## src/rtl/prod_acc.sv

```systemverilog
// prod_acc: sums N_TERMS 4-bit products per block and hands the result downstream.
// Build option: define PROD_ACC_SAT_EN to saturate acc instead of wrapping.
module prod_acc #(
    parameter int N_TERMS = 4,
    parameter int ACC_W   = 8
) (
    input  logic             clk,
    input  logic             rst_n,
    input  logic             clear,
    input  logic [3:0]       product,
    input  logic             in_valid,
    output logic             in_ready,
    output logic [ACC_W-1:0] sum,
    output logic             ovf,
    output logic             out_valid,
    input  logic             out_ready
);

    localparam int CW = $clog2(N_TERMS + 1);
    localparam logic [CW-1:0] LAST = CW'(N_TERMS - 1);
    localparam logic [ACC_W-1:0] MAX = '1;

    typedef enum logic {
        S_ACC,
        S_HOLD
    } state_t;

    state_t           state_q, state_d;
    logic [ACC_W-1:0] acc_q, acc_d;
    logic [CW-1:0]    cnt_q, cnt_d;
    logic             ovf_q, ovf_d;
    logic             accept;
    logic             last;
    logic [ACC_W:0]   add;

    // Handshake qualifiers and the widened add that exposes the carry
    always_comb begin
        accept = in_valid && (state_q == S_ACC);
        last   = (cnt_q == LAST);
        add    = {1'b0, acc_q} + {{(ACC_W - 3){1'b0}}, product};
    end

    // State register
    always_ff @(posedge clk or negedge rst_n) begin
        if (!rst_n) begin
            state_q <= S_ACC;
        end else begin
            state_q <= state_d;
        end
    end

    // Next state: final accept enters HOLD, downstream take returns to ACC
    always_comb begin
        state_d = state_q;
        if (clear) begin
            state_d = S_ACC;
        end else begin
            case (state_q)
                S_ACC:  if (accept && last) state_d = S_HOLD;
                S_HOLD: if (out_ready) state_d = S_ACC;
                default: state_d = S_ACC;
            endcase
        end
    end

    // Outputs: handshake from state, result straight from the accumulator
    always_comb begin
        in_ready  = (state_q == S_ACC);
        out_valid = (state_q == S_HOLD);
        sum       = acc_q;
        ovf       = ovf_q;
    end

    // Datapath next values; clear and block restart both zero the block
    always_comb begin
        acc_d = acc_q;
        cnt_d = cnt_q;
        ovf_d = ovf_q;
        if (clear || ((state_q == S_HOLD) && out_ready)) begin
            acc_d = '0;
            cnt_d = '0;
            ovf_d = 1'b0;
        end else if (accept) begin
            cnt_d = cnt_q + 1'b1;
            ovf_d = ovf_q | add[ACC_W];
`ifdef PROD_ACC_SAT_EN
            acc_d = add[ACC_W] ? MAX : add[ACC_W-1:0];
`else
            acc_d = add[ACC_W-1:0];
`endif
        end
    end

    // Datapath registers
    always_ff @(posedge clk or negedge rst_n) begin
        if (!rst_n) begin
            acc_q <= '0;
            cnt_q <= '0;
            ovf_q <= 1'b0;
        end else begin
            acc_q <= acc_d;
            cnt_q <= cnt_d;
            ovf_q <= ovf_d;
        end
    end

endmodule

```

## config.mk

```make
export PLATFORM = asap7
export DESIGN_NAME = prod_acc
export DESIGN_NICKNAME = d
export VERILOG_FILES = /design/src/rtl/prod_acc.sv
export SDC_FILE = /design/constraint.sdc
export NUM_CORES = 1
export LEC_CHECK = 0
export BUFFER_PORTS_ARGS = -buffer_cell BUFx4_ASAP7_75t_R
export CAP_MARGIN = 15
export CELL_PAD_IN_SITES_DETAIL_PLACEMENT = 0
export CELL_PAD_IN_SITES_GLOBAL_PLACEMENT = 2
export CORE_UTILIZATION = 39
export CORNER = WC
export DETAILED_ROUTE_END_ITERATION = 8
export PLACE_DENSITY = 0.92
export SYNTH_ARGS = -nofsm -noshare
export SYNTH_HDL_FRONTEND = slang
export SYNTH_SLANG_ARGS = --single-unit
```

## constraint.sdc

```tcl
# times in ps, capacitances in fF
create_clock -name clk -period 740 [get_ports clk]
set_input_delay 111 -clock clk [delete_from_list [all_inputs] [get_ports clk]]
set_output_delay 111 -clock clk [all_outputs]
set_load 0.5 [all_outputs]
```

======== Word-level counts from Yosys, hierarchy flattened ========
Index checks and enable logic that the tools add are counted.
word-level totals
  register bits after elaboration ......... 13
  output and inout port bits .............. 11
operators by class
  multiplexer cells ....................... 10
  $add $sub $neg .......................... 2
  bitwise gates (word level) .............. 2
  equality and inequality tests ........... 1
  reduce and logical (&&, ||, !) cells .... 5
operators with widths
  operator               count
  $mux W8                2
  $add A8 B4 Y9          1
  $mux W3                2
  $mux W1                5
  $add A3 B1 Y3 const B  1
  $eq A3 B2 Y1 const B   1
  $logic_and A1 B1 Y1    3
  $pmux W1 S2            1
  $reduce_bool A2 Y1     1
  $logic_or A1 B1 Y1     1
  $not A1 Y1             1
  $or A1 B1 Y1           1

======== Longest topological paths before layout ========
Gate-level depths: netlist (run 1).
  depth in word-level cells ............... 6
  gate-level depth with buffers ........... 7

======== Worst setup path after synthesis (run 1) ========
No wires, ideal clock.
  kind .................................... reg2reg
  from .................................... register acc_q[0] (netlist: sum[0])
  to ...................................... register acc_q[7] (netlist: sum[7])
  data required time ...................... 704.2 ps
  period minus slack after synthesis ...... 425.5 ps
  cell stages (with the launch flop) ...... 8
  slack ................................... 314.5 ps
  arrival time ............................ 389.7 ps
  cell sequence ........................... DFFASRHQNx1 -> INVx2 -> AND2x2 -> FAx1 -> AOI21x1 -> OA211x2 -> NAND3x1 -> AND3x1
between the ends
  word-level cells in the longest chain between the ends .. 3
ends and longest elaborated chain
  what                    RTL line  source
  start, declared         29        logic [ACC_W-1:0] acc_q, acc_d;
  start signal, assigned  97        acc_q <= '0;
  start signal, assigned  101       acc_q <= acc_d;
  $add A8 B4 Y9           40        add = {1'b0, acc_q} + {{(ACC_W - 3){1'b0}}, product};
  $mux W8                 83        end else if (accept) begin
  $mux W8                 79        if (clear || ((state_q == S_HOLD) && out_ready)) begin
No other way between the ends. The select of a mux whose other input is x is not followed.
A chain may end at the register's enable or synchronous reset.

======== Final worst setup path (run 1) ========
Same ends and word-level chain as after synthesis.

==> results of run 1 <==
## state kept, by name, summed over array words and instances, names as in the netlist
signal	flops
sum	8
out_valid	1
cnt_q	3
ovf	1
## kinds of logic (layout without fill, tap and decap cells)
logic type               after synthesis  after routing  synth area share, %
XOR/XNOR                               4              4                 5.05
adder cells (fa/ha/maj)                3              3                 3.59
buffers and inverters                 18             39                 9.32
other                                  1             13                0.337
flip-flops                            13             13                 37.9
AO/OA/AOI/OAI                         25             25                 25.6
AND/OR/NAND/NOR                       25             25                 18.2
## through the flow
| step | std cells | total power, mW | cell area [µm²] | worst slack [ps] |
|---|---|---|---|---|
| floorplan | 101 | 0.0205 | 13.5 | 315 |
| global route | 164 | 0.0377 | 16.8 | 276 |
| global placement | 160 | 0.0233 | 16.3 | 271 |
| detailed placement | 160 | 0.0234 | 16.3 | 265 |
| finish | 164 | 0.0365 | 16.8 | 292 |
| CTS | 164 | 0.0368 | 16.8 | 291 |
## power by group
part	switching, mW	internal (mW)
logic	0.00491	0.00556
clock network	0.00577	0.00766
registers	0.00144	0.0110
## layout by cell type (no fill, tap or decap), types with 4 or more instances in the layout
cell type | synthesis | final
TIEHIx1_ASAP7_75t_R | 1 | 13
INVx1_ASAP7_75t_R | 10 | 10
AOI21x1_ASAP7_75t_R | 4 | 4
INVx2_ASAP7_75t_R | 5 | 5
DFFASRHQNx1_ASAP7_75t_R | 13 | 13
BUFx4_ASAP7_75t_R | 0 | 19
AND2x2_ASAP7_75t_R | 8 | 8
AND3x1_ASAP7_75t_R | 4 | 4
OA211x2_ASAP7_75t_R | 4 | 4
NOR2x1_ASAP7_75t_R | 4 | 4
## routing by layer
metal / vias up / GRT usage, % / part of all wire, %
M1: 353 / - / -
M2: 524 / 10.4 / 37
M3: 48 / 10.8 / 49
M4: 18 / 1.61 / 6.4
M5: 0 / 2.69 / 6.0
M6: 0 / 0 / 0
M7: - / 0 / 0
## worst max-delay path by stage
| stage | cells past startpoint | to | slack, ps | startpoint |
|---|---|---|---|---|
| floorplan | 7 | sum[7]$_DFFE_PN0P_ | 315 | sum[0]$_DFFE_PN0P_ |
| global placement | 7 | sum[7]$_DFFE_PN0P_ | 271 | product[0] |
| detailed placement | 7 | sum[7]$_DFFE_PN0P_ | 265 | product[0] |
| CTS | 7 | sum[7]$_DFFE_PN0P_ | 291 | sum[0]$_DFFE_PN0P_ |
| global route | 7 | sum[7]$_DFFE_PN0P_ | 276 | sum[0]$_DFFE_PN0P_ |
| finish | 7 | sum[7]$_DFFE_PN0P_ | 292 | sum[0]$_DFFE_PN0P_ |
## final cells by class
| type | instances | area [µm²] |
|---|---|---|
| Fill cell | 176 | 15.7 |
| Multi-Input combinational cell | 57 | 6.81 |
| Tie cell | 13 | 0.569 |
| Clock buffer | 4 | 0.423 |
| Tap cell | 42 | 1.22 |
| Timing Repair Buffer | 19 | 1.94 |
| Sequential cell | 13 | 4.93 |
| Inverter | 16 | 0.875 |
## worst reg2reg max path, stage by stage (launching register included)
cell and delay (ps):
DFFASRHQNx1_ASAP7_75t_R 105, INVx2_ASAP7_75t_R 24, AND2x2_ASAP7_75t_R 37, FAx1_ASAP7_75t_R 76, AOI21x1_ASAP7_75t_R 40, OA211x2_ASAP7_75t_R 63
NAND3x1_ASAP7_75t_R 36, AND3x1_ASAP7_75t_R 42
==> flow_summary.html, run 1 <==
<table>
<tr><th>Metric</th><th>Value</th></tr>
<tr><th colspan="2">Floorplan</th></tr>
<tr><td>Initial standard-cell utilization of the core</td><td>40.0%</td></tr>
<tr><td>Die area</td><td>60.4 µm²</td></tr>
<tr><td>Num rows</td><td>21</td></tr>
<tr><td>Die Span X</td><td>7.77 µm</td></tr>
<tr><td>I/O pin cnt</td><td>20</td></tr>
<tr><td>Area of the core</td><td>32.5 µm²</td></tr>
<tr><td>Chip height</td><td>7.77 µm</td></tr>
<tr><th colspan="2">Worst setup path</th></tr>
<tr><td>CP Cell Sequence</td><td>INVx2, AND2x2, FAx1, AOI21x1, OA211x2, NAND3x1, AND3x1</td></tr>
<tr><td>Required time at the worst-slack endpoint</td><td>777 ps</td></tr>
<tr><td>Type of destination of the critical path</td><td>flop</td></tr>
<tr><td>Library cell contributing the largest single delay on the critical path</td><td>DFFASRHQNx1_ASAP7_75t_R</td></tr>
<tr><td>Critical register-to-register path startpoint</td><td>sum[0]$_DFFE_PN0P_</td></tr>
<tr><td>Worst reg2reg path depth</td><td>7</td></tr>
<tr><td>Setup Crit Path Kind</td><td>flop to flop</td></tr>
<tr><td>Register-to-register path setup slack</td><td>292 ps</td></tr>
<tr><td>CP Launch Type</td><td>flop</td></tr>
<tr><td>Buf/Inv on CP</td><td>1</td></tr>
<tr><td>Worst endpoint data arrival time</td><td>485 ps</td></tr>
<tr><td>Cell class contributing the biggest share of worst-path delay</td><td>simple AND/OR/NAND/NOR gates</td></tr>
<tr><td>CP Max Fanout</td><td>4</td></tr>
<tr><td>Worst flop-to-flop path endpoint</td><td>sum[7]$_DFFE_PN0P_</td></tr>
<tr><td>Maximum cell stage delay along the critical path</td><td>105 ps</td></tr>
<tr><th colspan="2">Route</th></tr>
<tr><td>Routed wl M3</td><td>116 µm</td></tr>
<tr><td>DRC violation count after routing</td><td>0</td></tr>
<tr><td>M2 wire length</td><td>88 µm</td></tr>
<tr><td>Routed wirelength normalized by instance count</td><td>1.43 µm</td></tr>
<tr><td>Sum of M4 wire segment lengths after detailed routing</td><td>15 µm</td></tr>
<tr><td>First-pass iteration count of the detailed router</td><td>2</td></tr>
<tr><td>DR vias</td><td>943</td></tr>
<tr><td>Via density</td><td>about 5.8</td></tr>
<tr><td>Starting DRC count in detailed routing</td><td>5</td></tr>
<tr><td>Number of nets with antenna violations after routing</td><td>0</td></tr>
<tr><td>Final wirelength</td><td>235 µm</td></tr>
<tr><th colspan="2">Timing</th></tr>
<tr><td>Rel. slew slack</td><td>47.7%</td></tr>
<tr><td>Final setup TNS</td><td>0 ps</td></tr>
<tr><td>Share of the clock period used by the worst path after layout</td><td>60.5%</td></tr>
<tr><td>Setup repair after global routing missed its margin</td><td>false</td></tr>
<tr><td>Final max-slew violation count</td><td>0</td></tr>
<tr><td>Final-report setup violation count</td><td>0</td></tr>
<tr><td>Achievable Freq</td><td>approximately 2200 MHz</td></tr>
<tr><td>Hold slack final</td><td>46.5 ps</td></tr>
<tr><td>Measured slew at the worst slew-check pin</td><td>around 170 ps</td></tr>
<tr><td>Worst setup skew after layout</td><td>4.54 ps</td></tr>
<tr><td>Endpoints failing hold</td><td>0</td></tr>
<tr><td>Minimum clock period after layout</td><td>around 450 ps</td></tr>
<tr><th colspan="2">Clock network</th></tr>
<tr><td>Number of buffers inserted by post-CTS setup repair</td><td>0</td></tr>
<tr><td>Clock Pin Slew Worst Setup and Hold Paths</td><td>between 40 and 50 ps</td></tr>
<tr><td>Clock tree root buffer cell</td><td>BUFx2_ASAP7_75t_R</td></tr>
<tr><td>CTS H-tree depth</td><td>1</td></tr>
<tr><td>Post-CTS Resized</td><td>0</td></tr>
<tr><td>Clock insertion delay at the later pin of the skew report</td><td>63 ps</td></tr>
<tr><td>Clock net sink count</td><td>13</td></tr>
<tr><td>CTS Hold Bufs</td><td>0</td></tr>
<tr><td>CTS tree</td><td>done</td></tr>
<tr><td>Longest Clk Path Bufs</td><td>2</td></tr>
<tr><td>Number of clock buffers inserted by TritonCTS</td><td>3</td></tr>
<tr><th colspan="2">Synthesis</th></tr>
<tr><td>Yosys warning total</td><td>1</td></tr>
<tr><td>Main synth FF type</td><td>DFFASRHQNx1_ASAP7_75t_R</td></tr>
<tr><td>Most repeated cell in the gate-level netlist after synthesis</td><td>DFFASRHQNx1_ASAP7_75t_R</td></tr>
<tr><td>Most numerous cell types in the synthesized netlist</td><td>13 x DFFASRHQNx1_ASAP7_75t_R, 10 x INVx1_ASAP7_75t_R, 8 x AND2x2_ASAP7_75t_R, 5 x INVx2_ASAP7_75t_R</td></tr>
<tr><td>Seq/Total Area, Yosys</td><td>a little under two fifths</td></tr>
<tr><td>Share of synthesized registers carrying an async set or reset</td><td>between 90% and 100%</td></tr>
<tr><td>Synth top area share</td><td>37.9%</td></tr>
<tr><td>Synth Area per Inst</td><td>0.146 µm²</td></tr>
<tr><td>Unique cell type count in the Yosys netlist</td><td>33</td></tr>
<tr><td>Total of flip-flops plus latches after synthesis</td><td>13</td></tr>
<tr><td>Synthesized netlist cell count</td><td>89</td></tr>
<tr><td>Netlist Area Pre-Place</td><td>13.0 µm²</td></tr>
<tr><td>Largest area contributor in the netlist</td><td>DFFASRHQNx1_ASAP7_75t_R</td></tr>
<tr><td>Synth top area cells</td><td>DFFASRHQNx1_ASAP7_75t_R 38%, AND2x2_ASAP7_75t_R 5.4%, AO211x2_ASAP7_75t_R 3.6%</td></tr>
<tr><th colspan="2">Power</th></tr>
<tr><td>Power density over the cells</td><td>2180 mW/mm²</td></tr>
<tr><td>Peak ir drop on the vdd network</td><td>around 1.2 mV</td></tr>
<tr><td>Reported leakage power</td><td>194 nW</td></tr>
<tr><th colspan="2">Global routing</th></tr>
<tr><td>Via count of the first global-routing pass</td><td>915</td></tr>
<tr><td>GRT Overall Usage</td><td>5.22%</td></tr>
<tr><td>Grt ovf</td><td>0</td></tr>
<tr><td>Maximum number of pins on one net before global-route repair</td><td>14</td></tr>
<tr><td>Wire length of the first global-routing pass</td><td>between 300 and 400 µm</td></tr>
<tr><th colspan="2">Finish</th></tr>
<tr><td>ANT cells</td><td>0</td></tr>
<tr><td>Relative area change from synthesis to final layout</td><td>29.1%</td></tr>
<tr><td>Final Net Count</td><td>133</td></tr>
<tr><td>Post-route core utilization</td><td>51.7%</td></tr>
<tr><td>Share of layout cells above drive strength 1</td><td>between 40% and 50%</td></tr>
<tr><th colspan="2">Min path</th></tr>
<tr><td>Hold Crit Class</td><td>input port to async pin</td></tr>
<tr><th colspan="2">Outcome</th></tr>
<tr><td>Outcome</td><td>completed</td></tr>
<tr><th colspan="2">Placement</th></tr>
<tr><td>Buffers on Ports</td><td>19</td></tr>
<tr><td>Detailed Place HPWL</td><td>~190 µm</td></tr>
<tr><td>Routability congestion estimate</td><td>0.489</td></tr>
<tr><th colspan="2">Flow run</th></tr>
<tr><td>Max-Cap Viols</td><td>0</td></tr>
</table>
Power figures use the tool's default switching activity.
==> inputs of run 2 (changes only) <==
--- a/config.mk
+++ b/config.mk
@@ -9,10 +9,10 @@
 export CAP_MARGIN = 15
 export CELL_PAD_IN_SITES_DETAIL_PLACEMENT = 0
 export CELL_PAD_IN_SITES_GLOBAL_PLACEMENT = 2
-export CORE_UTILIZATION = 39
+export CORE_UTILIZATION = 36
 export CORNER = WC
 export DETAILED_ROUTE_END_ITERATION = 8
-export PLACE_DENSITY = 0.92
+export PLACE_DENSITY = 0.86
 export SYNTH_ARGS = -nofsm -noshare
 export SYNTH_HDL_FRONTEND = slang
 export SYNTH_SLANG_ARGS = --single-unit
==> constraint.sdc (replaced) <==
# times in ps, capacitances in fF
create_clock -name clk -period 415 [get_ports clk]
set_input_delay 62.25 -clock clk [delete_from_list [all_inputs] [get_ports clk]]
set_output_delay 62.25 -clock clk [all_outputs]
set_load 0.5 [all_outputs]
==> run 2 against run 1 <==
Against the previous run: first-iteration DRC count increased to 3.6 times the previous value; flip-flop and latch count unchanged; clock skew shrank 0.25 ps; wire length grew 3.0%; critical endpoint is now sum[6]$_DFFE_PN0P_; non-clock buffer count grew 10; global-route usage shrank 0.34 points; design area increased by 4.7%; via count grew 0.85%; highest routed layer unchanged; critical path type unchanged.
==> flow_summary.html, run 2 (same netlist as run 1, synthesis figures left out) <==
<table>
<tr><th>Metric</th><th>Value</th></tr>
<tr><th colspan="2">Outcome</th></tr>
<tr><td>Outcome</td><td>completed</td></tr>
<tr><th colspan="2">Placement</th></tr>
<tr><td>Post-placement cell area</td><td>17.1 µm² (+4.4%)</td></tr>
<tr><td>Routability congestion estimate</td><td>0.488 (-0.29%)</td></tr>
<tr><td>Buffers on Ports</td><td>19 (unchanged)</td></tr>
<tr><td>Post-place setup slack</td><td>4.11 ps (-261 ps)</td></tr>
<tr><td>Detailed Place HPWL</td><td>199 µm (+6.0%)</td></tr>
<tr><th colspan="2">Timing</th></tr>
<tr><td>Endpoints failing hold</td><td>0 (unchanged)</td></tr>
<tr><td>Rel. slew slack</td><td>58.7% (+11 points)</td></tr>
<tr><td>Final-report setup violation count</td><td>0 (unchanged)</td></tr>
<tr><td>Worst setup skew after layout</td><td>4.29 ps (-0.248 ps)</td></tr>
<tr><td>Achievable Freq</td><td>2420 MHz (+8.3%)</td></tr>
<tr><td>Measured slew at the worst slew-check pin</td><td>132 ps (-35.0 ps)</td></tr>
<tr><td>Minimum clock period after layout</td><td>414 ps (-34.2 ps)</td></tr>
<tr><td>Worst-case setup margin in the final layout</td><td>1.24 ps (-291 ps)</td></tr>
<tr><td>Share of the clock period used by the worst path after layout</td><td>99.7% (+39 points)</td></tr>
<tr><td>Setup repair after global routing missed its margin</td><td>true</td></tr>
<tr><td>Final max-slew violation count</td><td>0 (unchanged)</td></tr>
<tr><th colspan="2">Finish</th></tr>
<tr><td>Post-route core utilization</td><td>52.1% (+0.46 points)</td></tr>
<tr><td>Finished Cell Area</td><td>17.6 µm² (+4.7%)</td></tr>
<tr><td>Commonest non-fill, non-tap cell in the layout</td><td>BUFx4_ASAP7_75t_R</td></tr>
<tr><td>Final Net Count</td><td>143 (+7.5%)</td></tr>
<tr><td>ANT cells</td><td>0 (unchanged)</td></tr>
<tr><td>Relative area change from synthesis to final layout</td><td>35.1%</td></tr>
<tr><td>Share of layout cells above drive strength 1</td><td>50.0% (+4.1 points)</td></tr>
<tr><td>Largest register FFs</td><td>8 (unchanged)</td></tr>
<tr><td>Top library cells by usage in the layout, fill and taps aside</td><td>19 x BUFx4_ASAP7_75t_R, 13 x BUFx2_ASAP7_75t_R, 13 x DFFASRHQNx1_ASAP7_75t_R, 13 x TIEHIx1_ASAP7_75t_R, 10 x INVx1_ASAP7_75t_R</td></tr>
<tr><th colspan="2">Power</th></tr>
<tr><td>Power density over the cells</td><td>3760 mW/mm² (+73%)</td></tr>
<tr><td>Total power</td><td>66.0 µW (+81%)</td></tr>
<tr><td>Sequential share of power</td><td>31.9% (-2.2 points)</td></tr>
<tr><td>Switching portion of total power</td><td>32.7% (-0.47 points)</td></tr>
<tr><td>Power spent charging and discharging nets</td><td>21.6 µW (+78%)</td></tr>
<tr><td>Reported leakage power</td><td>208 nW (+7.1%)</td></tr>
<tr><td>Portion of total power attributed to the clock network</td><td>35.8% (-1.0 points)</td></tr>
<tr><td>Combinational group share of total power</td><td>32.3% (+3.2 points)</td></tr>
<tr><td>Peak ir drop on the vdd network</td><td>1.11 mV (-6.1%)</td></tr>
<tr><td>Int Power</td><td>44.2 µW (+83%)</td></tr>
<tr><th colspan="2">Clock network</th></tr>
<tr><td>Clock Pin Slew Worst Setup and Hold Paths</td><td>40 ps (about the same)</td></tr>
<tr><td>CTS tree</td><td>done</td></tr>
<tr><td>Longest Clk Path Bufs</td><td>2 (unchanged)</td></tr>
<tr><td>Number of clock buffers inserted by TritonCTS</td><td>3 (unchanged)</td></tr>
<tr><td>CTS H-tree depth</td><td>1 (unchanged)</td></tr>
<tr><td>Clock net sink count</td><td>13 (unchanged)</td></tr>
<tr><td>Clock tree root buffer cell</td><td>BUFx2_ASAP7_75t_R</td></tr>
<tr><td>Post-CTS Resized</td><td>0 (unchanged)</td></tr>
<tr><td>Number of buffers inserted by post-CTS setup repair</td><td>0 (unchanged)</td></tr>
<tr><td>Clock insertion delay at the later pin of the skew report</td><td>62 ps (about the same)</td></tr>
<tr><th colspan="2">Route</th></tr>
<tr><td>Routed wirelength normalized by instance count</td><td>1.39 µm (-2.9%)</td></tr>
<tr><td>Starting DRC count in detailed routing</td><td>18 (+13)</td></tr>
<tr><td>Number of nets with antenna violations after routing</td><td>0 (unchanged)</td></tr>
<tr><td>M2 wire length</td><td>102 µm (+16%)</td></tr>
<tr><td>Final wirelength</td><td>242 µm (+3.0%)</td></tr>
<tr><td>Sum of M4 wire segment lengths after detailed routing</td><td>15 µm (unchanged)</td></tr>
<tr><td>First-pass iteration count of the detailed router</td><td>2 (unchanged)</td></tr>
<tr><td>DRC violation count after routing</td><td>0 (unchanged)</td></tr>
<tr><td>Routed wl M3</td><td>114 µm (-1.7%)</td></tr>
<tr><td>Via density</td><td>5.47 (-4.9%)</td></tr>
<tr><td>DR vias</td><td>951 (+0.85%)</td></tr>
<tr><th colspan="2">Worst setup path</th></tr>
<tr><td>CP Cell Sequence</td><td>INVx2, AND2x4, FAx1, OAI22x1, OA211x2, XNOR2x2, AND2x2</td></tr>
<tr><td>Type of destination of the critical path</td><td>flop</td></tr>
<tr><td>CP Max Fanout</td><td>4 (unchanged)</td></tr>
<tr><td>Required time at the worst-slack endpoint</td><td>450 ps (-326 ps)</td></tr>
<tr><td>Worst endpoint data arrival time</td><td>449 ps (-36 ps)</td></tr>
<tr><td>Library cell contributing the largest single delay on the critical path</td><td>DFFASRHQNx1_ASAP7_75t_R</td></tr>
<tr><td>Register-to-register path setup slack</td><td>1 ps (-291 ps)</td></tr>
<tr><td>Setup Crit Path Kind</td><td>flop to flop</td></tr>
<tr><td>Maximum cell stage delay along the critical path</td><td>98 ps (-7 ps)</td></tr>
<tr><td>CP Launch Type</td><td>flop</td></tr>
<tr><th colspan="2">Floorplan</th></tr>
<tr><td>Chip height</td><td>8.01 µm (+3.0%)</td></tr>
<tr><td>Initial standard-cell utilization of the core</td><td>38.6% (-1.5 points)</td></tr>
<tr><td>Area of the core</td><td>33.7 µm² (+3.8%)</td></tr>
<tr><td>Die Span X</td><td>8.01 µm (+3.0%)</td></tr>
<tr><td>I/O pin cnt</td><td>20 (unchanged)</td></tr>
<tr><td>Die area</td><td>64.1 µm² (+6.2%)</td></tr>
<tr><td>Num rows</td><td>21 (unchanged)</td></tr>
<tr><th colspan="2">Global routing</th></tr>
<tr><td>GRT Overall Usage</td><td>4.88% (-0.34 points)</td></tr>
<tr><td>Grt ovf</td><td>0 (unchanged)</td></tr>
<tr><td>Maximum number of pins on one net before global-route repair</td><td>14 (unchanged)</td></tr>
<tr><td>Via count of the first global-routing pass</td><td>950 (+3.8%)</td></tr>
<tr><td>Wire length of the first global-routing pass</td><td>406 µm (+3.8%)</td></tr>
<tr><th colspan="2">Flow run</th></tr>
<tr><td>Max-Cap Viols</td><td>0 (unchanged)</td></tr>
<tr><th colspan="2">Min path</th></tr>
<tr><td>Hold Crit Class</td><td>input port to async pin</td></tr>
</table>
[run 2: final cells by class]
class / instances / area (µm²)
repair buffers: 29 / 2.67
tie cells: 13 / 0.569
multi-input cells: 57 / 6.87
fillers: 187 / 16.1
clock buffers: 4 / 0.423
well taps: 42 / 1.22
inverters: 16 / 0.875
flip-flops and latches: 13 / 4.93
[run 2: routing by layer]
| layer | part of all wire, % | up-vias | global-route usage [%] |
|---|---|---|---|
| M7 | 0 | - | 0 |
| M4 | 6.2 | 14 | 1.63 |
| M1 | - | 373 | - |
| M6 | 0 | 0 | 0 |
| M5 | 3.7 | 0 | 1.97 |
| M2 | 42 | 528 | 11.2 |
| M3 | 47 | 36 | 9.16 |
[run 2: path summary, 6_finish.rpt]
kind,startpoint,to,depth (start not counted)
worst max-delay path,sum[0]$_DFFE_PN0P_,sum[6]$_DFFE_PN0P_,7
worst min-delay path,rst_n,sum[4]$_DFFE_PN0P_,2
worst max register to register,sum[0]$_DFFE_PN0P_,sum[6]$_DFFE_PN0P_,7
worst min register to register,ovf$_DFFE_PN0P_,ovf$_DFFE_PN0P_,1
max in group asynchronous,rst_n,sum[0]$_DFFE_PN0P_,2
min in group clk,clear,sum[1]$_DFFE_PN0P_,3
[run 2: power by group through the flow]
stage                     logic [mW]  registers [mW]  clock network (mW)
after floorplan               0.0148          0.0218                   0
after detailed placement      0.0213          0.0216                   0
final                         0.0214          0.0211              0.0236
after CTS                     0.0215          0.0211              0.0240
after global routing          0.0225          0.0212              0.0250
after global placement        0.0213          0.0216                   0
[run 2: timing repair]
item,in CTS,in global routing
pin swaps,1,0
hold buffers,1,0
endpoints found under the setup margin,1,2
endpoints found under the hold margin,13,0
[run 2: worst max-delay path, delay by kind of cell, from the launching register on]
kind | cells | cell delay (ps)
buffers and inverters | 1 | 18
AND/OR/NAND/NOR | 2 | 58
XOR/XNOR | 1 | 47
adder cells (fa/ha/maj) | 1 | 67
flip-flops | 1 | 98
AO/OA/AOI/OAI | 2 | 99
[run 2: stage by stage]
| step | std cells | hold slack (ps) | setup TNS, ps |
|---|---|---|---|
| finish | 174 | 21.1 | 0 |
| floorplan | 101 | 34.0 | -2.15 |
| global route | 174 | 17.6 | -18.3 |
| global placement | 169 | 73.0 | 0 |
| CTS | 174 | 21.0 | -0.142 |
| detailed placement | 169 | 73.3 | 0 |
==> inputs of run 3 (changes only) <==
--- a/config.mk
+++ b/config.mk
@@ -9,6 +9,7 @@
 export CAP_MARGIN = 15
 export CELL_PAD_IN_SITES_DETAIL_PLACEMENT = 0
 export CELL_PAD_IN_SITES_GLOBAL_PLACEMENT = 2
+export CORE_ASPECT_RATIO = 0.9
 export CORE_UTILIZATION = 36
 export CORNER = WC
 export DETAILED_ROUTE_END_ITERATION = 8
==> run 3 against run 2 <==
Against the previous run: the run now ends with negative setup slack unresolved; highest routed layer unchanged; wire length grew 1.7%; die area hardly changed; design area decreased by 0.66%; critical path type unchanged.
==> flow_summary.html, run 3 (same netlist as run 1, synthesis figures left out) <==
<table>
<tr><th>Metric</th><th>Value</th></tr>
<tr><th colspan="2">Finish</th></tr>
<tr><td>Share of layout cells above drive strength 1</td><td>50.4% (+0.38 points)</td></tr>
<tr><td>Commonest non-fill, non-tap cell in the layout</td><td>BUFx4_ASAP7_75t_R</td></tr>
<tr><td>Largest register FFs</td><td>8 (unchanged)</td></tr>
<tr><td>ANT cells</td><td>0 (unchanged)</td></tr>
<tr><td>Filler Cells Inserted</td><td>197 (+5.3%)</td></tr>
<tr><td>Final Non-Filler Cells</td><td>173 (-0.57%)</td></tr>
<tr><td>Relative area change from synthesis to final layout</td><td>34.2%</td></tr>
<tr><td>Final Net Count</td><td>144 (+0.70%)</td></tr>
<tr><td>Finished Cell Area</td><td>17.4 µm² (-0.66%)</td></tr>
<tr><td>Top library cells by usage in the layout, fill and taps aside</td><td>19 x BUFx4_ASAP7_75t_R, 15 x BUFx2_ASAP7_75t_R, 13 x DFFASRHQNx1_ASAP7_75t_R, 13 x TIEHIx1_ASAP7_75t_R, 10 x INVx1_ASAP7_75t_R</td></tr>
<tr><th colspan="2">Timing</th></tr>
<tr><td>Worst-case setup margin in the final layout</td><td>-0.713 ps (-1.95 ps)</td></tr>
<tr><td>Worst setup skew after layout</td><td>4.89 ps (+0.601 ps)</td></tr>
<tr><td>Share of the clock period used by the worst path after layout</td><td>100% (+0.47 points)</td></tr>
<tr><td>Rel. slew slack</td><td>56.7% (-1.9 points)</td></tr>
<tr><td>Achievable Freq</td><td>2410 MHz (-0.47%)</td></tr>
<tr><td>Setup repair after global routing missed its margin</td><td>true</td></tr>
<tr><td>Final max-slew violation count</td><td>0 (unchanged)</td></tr>
<tr><td>Final-report setup violation count</td><td>1 (+1)</td></tr>
<tr><td>Minimum clock period after layout</td><td>416 ps (+1.95 ps)</td></tr>
<tr><td>Endpoints failing hold</td><td>0 (unchanged)</td></tr>
<tr><td>Measured slew at the worst slew-check pin</td><td>138 ps (+6.16 ps)</td></tr>
<tr><th colspan="2">Route</th></tr>
<tr><td>Via density</td><td>5.51 (+0.90%)</td></tr>
<tr><td>First-pass iteration count of the detailed router</td><td>2 (unchanged)</td></tr>
<tr><td>Final wirelength</td><td>246 µm (+1.7%)</td></tr>
<tr><td>Starting DRC count in detailed routing</td><td>25 (+7)</td></tr>
<tr><td>DR vias</td><td>954 (+0.32%)</td></tr>
<tr><td>DRC violation count after routing</td><td>0 (unchanged)</td></tr>
<tr><td>Number of nets with antenna violations after routing</td><td>0 (unchanged)</td></tr>
<tr><td>Routed wirelength normalized by instance count</td><td>1.42 µm (+2.2%)</td></tr>
<tr><th colspan="2">Flow run</th></tr>
<tr><td>Max-Cap Viols</td><td>0 (unchanged)</td></tr>
<tr><th colspan="2">Global routing</th></tr>
<tr><td>M3 layer usage reported by global route</td><td>9.63% (+0.47 points)</td></tr>
<tr><td>M2 capacity usage during global routing</td><td>12.2% (+0.98 points)</td></tr>
<tr><td>Fraction of M4 tracks used by global routing</td><td>2.97% (+1.3 points)</td></tr>
<tr><td>Grt ovf</td><td>0 (unchanged)</td></tr>
<tr><td>Maximum number of pins on one net before global-route repair</td><td>14 (unchanged)</td></tr>
<tr><td>Via count of the first global-routing pass</td><td>954 (+0.42%)</td></tr>
<tr><td>Wire length of the first global-routing pass</td><td>426 µm (+4.9%)</td></tr>
<tr><td>GRT Overall Usage</td><td>5.29% (+0.41 points)</td></tr>
<tr><td>Gr busiest metal</td><td>M2</td></tr>
<tr><th colspan="2">Floorplan</th></tr>
<tr><td>Initial standard-cell utilization of the core</td><td>38.4% (-0.17 points)</td></tr>
<tr><td>Die area</td><td>64.1 µm² (about the same)</td></tr>
<tr><td>Die Span X</td><td>8.33 µm (+4.1%)</td></tr>
<tr><td>Area of the core</td><td>33.8 µm² (+0.43%)</td></tr>
<tr><td>Chip height</td><td>7.70 µm (-3.8%)</td></tr>
<tr><td>I/O pin cnt</td><td>20 (unchanged)</td></tr>
<tr><td>Num rows</td><td>20 (-4.8%)</td></tr>
<tr><th colspan="2">Worst setup path</th></tr>
<tr><td>CP Launch Type</td><td>flop</td></tr>
<tr><td>Buf/Inv on CP</td><td>1 (unchanged)</td></tr>
<tr><td>CP Cell Sequence</td><td>INVx2, AND2x4, FAx1, OAI22x1, OA211x2, XNOR2x2, AND2x2</td></tr>
<tr><td>CP Max Fanout</td><td>4 (unchanged)</td></tr>
<tr><td>Library cell contributing the largest single delay on the critical path</td><td>DFFASRHQNx1_ASAP7_75t_R</td></tr>
<tr><td>Required time at the worst-slack endpoint</td><td>451 ps (about the same)</td></tr>
<tr><td>Type of destination of the critical path</td><td>flop</td></tr>
<tr><td>Worst endpoint data arrival time</td><td>452 ps (+3 ps)</td></tr>
<tr><td>Setup Crit Path Kind</td><td>flop to flop</td></tr>
<tr><td>Cell class contributing the biggest share of worst-path delay</td><td>compound AO/OA/AOI/OAI gates</td></tr>
<tr><td>Maximum cell stage delay along the critical path</td><td>97 ps (about the same)</td></tr>
<tr><th colspan="2">Clock network</th></tr>
<tr><td>Number of clock buffers inserted by TritonCTS</td><td>3 (unchanged)</td></tr>
<tr><td>Clock net sink count</td><td>13 (unchanged)</td></tr>
<tr><td>Longest Clk Path Bufs</td><td>2 (unchanged)</td></tr>
<tr><td>Clock tree root buffer cell</td><td>BUFx2_ASAP7_75t_R</td></tr>
<tr><td>CTS H-tree depth</td><td>1 (unchanged)</td></tr>
<tr><td>Post-CTS Resized</td><td>0 (unchanged)</td></tr>
<tr><td>CTS tree</td><td>done</td></tr>
<tr><td>Clock insertion delay at the later pin of the skew report</td><td>62 ps (about the same)</td></tr>
<tr><td>Clock Pin Slew Worst Setup and Hold Paths</td><td>40 ps (about the same)</td></tr>
<tr><th colspan="2">Placement</th></tr>
<tr><td>Post-place setup slack</td><td>0.186 ps (-3.93 ps)</td></tr>
<tr><td>Post-placement cell area</td><td>17.1 µm² (about the same)</td></tr>
<tr><td>Buffers on Ports</td><td>19 (unchanged)</td></tr>
<tr><td>Detailed Place HPWL</td><td>197 µm (-0.80%)</td></tr>
<tr><td>Routability congestion estimate</td><td>0.468 (-4.0%)</td></tr>
<tr><td>DP Cell Count</td><td>168 (-0.59%)</td></tr>
<tr><th colspan="2">Min path</th></tr>
<tr><td>Hold Crit Class</td><td>input port to async pin</td></tr>
<tr><th colspan="2">Power</th></tr>
<tr><td>Power density over the cells</td><td>3450 mW/mm² (-8.4%)</td></tr>
<tr><td>Total power</td><td>60.1 µW (-9.0%)</td></tr>
<tr><td>Peak ir drop on the vdd network</td><td>1.09 mV (-2.2%)</td></tr>
<tr><td>Reported leakage power</td><td>207 nW (-0.80%)</td></tr>
<tr><th colspan="2">Outcome</th></tr>
<tr><td>Violated checks</td><td>negative setup slack</td></tr>
<tr><td>Outcome</td><td>finished, violations left</td></tr>
</table>
[run 3: cell types whose count changed in the layout (fill, tap and decap cells not counted), sizes merged]
cell | before | now
BUF | 33 | 34
[run 3: layout make-up]
cell class	instances	area (µm²)	area share, %
Timing Repair Buffer	30	2.74	15.7
Clock buffer	4	0.292	1.67
Inverter	16	0.875	5.02
Sequential cell	13	4.93	28.3
Tie cell	13	0.569	3.26
Tap cell	40	1.17	6.69
Multi-Input combinational cell	57	6.87	39.4
[run 3: metrics by stage]
step / hold WS (ps) / setup TNS (ps) / utilization [%]
floorplan: 34.0 / -2.15 / -
global placement: 73.1 / 0 / 50.5
detailed placement: 73.6 / 0 / 50.5
global route: 17.5 / -32.9 / 51.6
finish: 21.2 / -0.713 / 51.6
CTS: 20.3 / -1.40 / 51.6
[run 3: path summary, 6_finish.rpt]
path                                 endpoint  slack, ps  cells past startpoint                from
hold reg to reg               ovf$_DFFE_PN0P_         85                      1     ovf$_DFFE_PN0P_
max in group asynchronous  sum[0]$_DFFE_PN0P_        369                      2               rst_n
min in group clk           sum[1]$_DFFE_PN0P_         53                      3               clear
setup reg to reg           sum[6]$_DFFE_PN0P_       -0.7                      7  sum[0]$_DFFE_PN0P_
hold / removal                ovf$_DFFE_PN0P_         21                      2               rst_n
setup / recovery           sum[6]$_DFFE_PN0P_       -0.7                      7  sum[0]$_DFFE_PN0P_
[run 3: worst reg2reg max path, delay by kind of cell, from the launching register on]
kind	cells	stage delay, ps
compound gates	2	102
flops	1	97
fa+ha+maj	1	70
simple gates	2	57
xor+xnor	1	47
buf+inv	1	18
[run 3: what timing repair did]
item,4_1_cts,5_1_grt
pin swaps,1,0
endpoints found under the hold margin,7,0
endpoints found under the setup margin,1,3
setup buffers,0,0
cloned,0,0
hold buffers,1,0
[run 3: layer usage]
| layer | share of wire [%] | routed length [µm] |
|---|---|---|
| M2 | 42 | 103 |
| M3 | 44 | 109 |
| M4 | 9.3 | 23 |
| M5 | 4.1 | 10 |
| M6 | 0 | 0 |
| M7 | 0 | 0 |
[run 3: report_power, final]
part	switching, mW	internal (mW)	total (mW)
Clock	0.00980	0.00761	0.0174
Sequential	0.00145	0.0196	0.0210
Combinational	0.0102	0.0112	0.0216
Total	0.0215	0.0384	0.0601
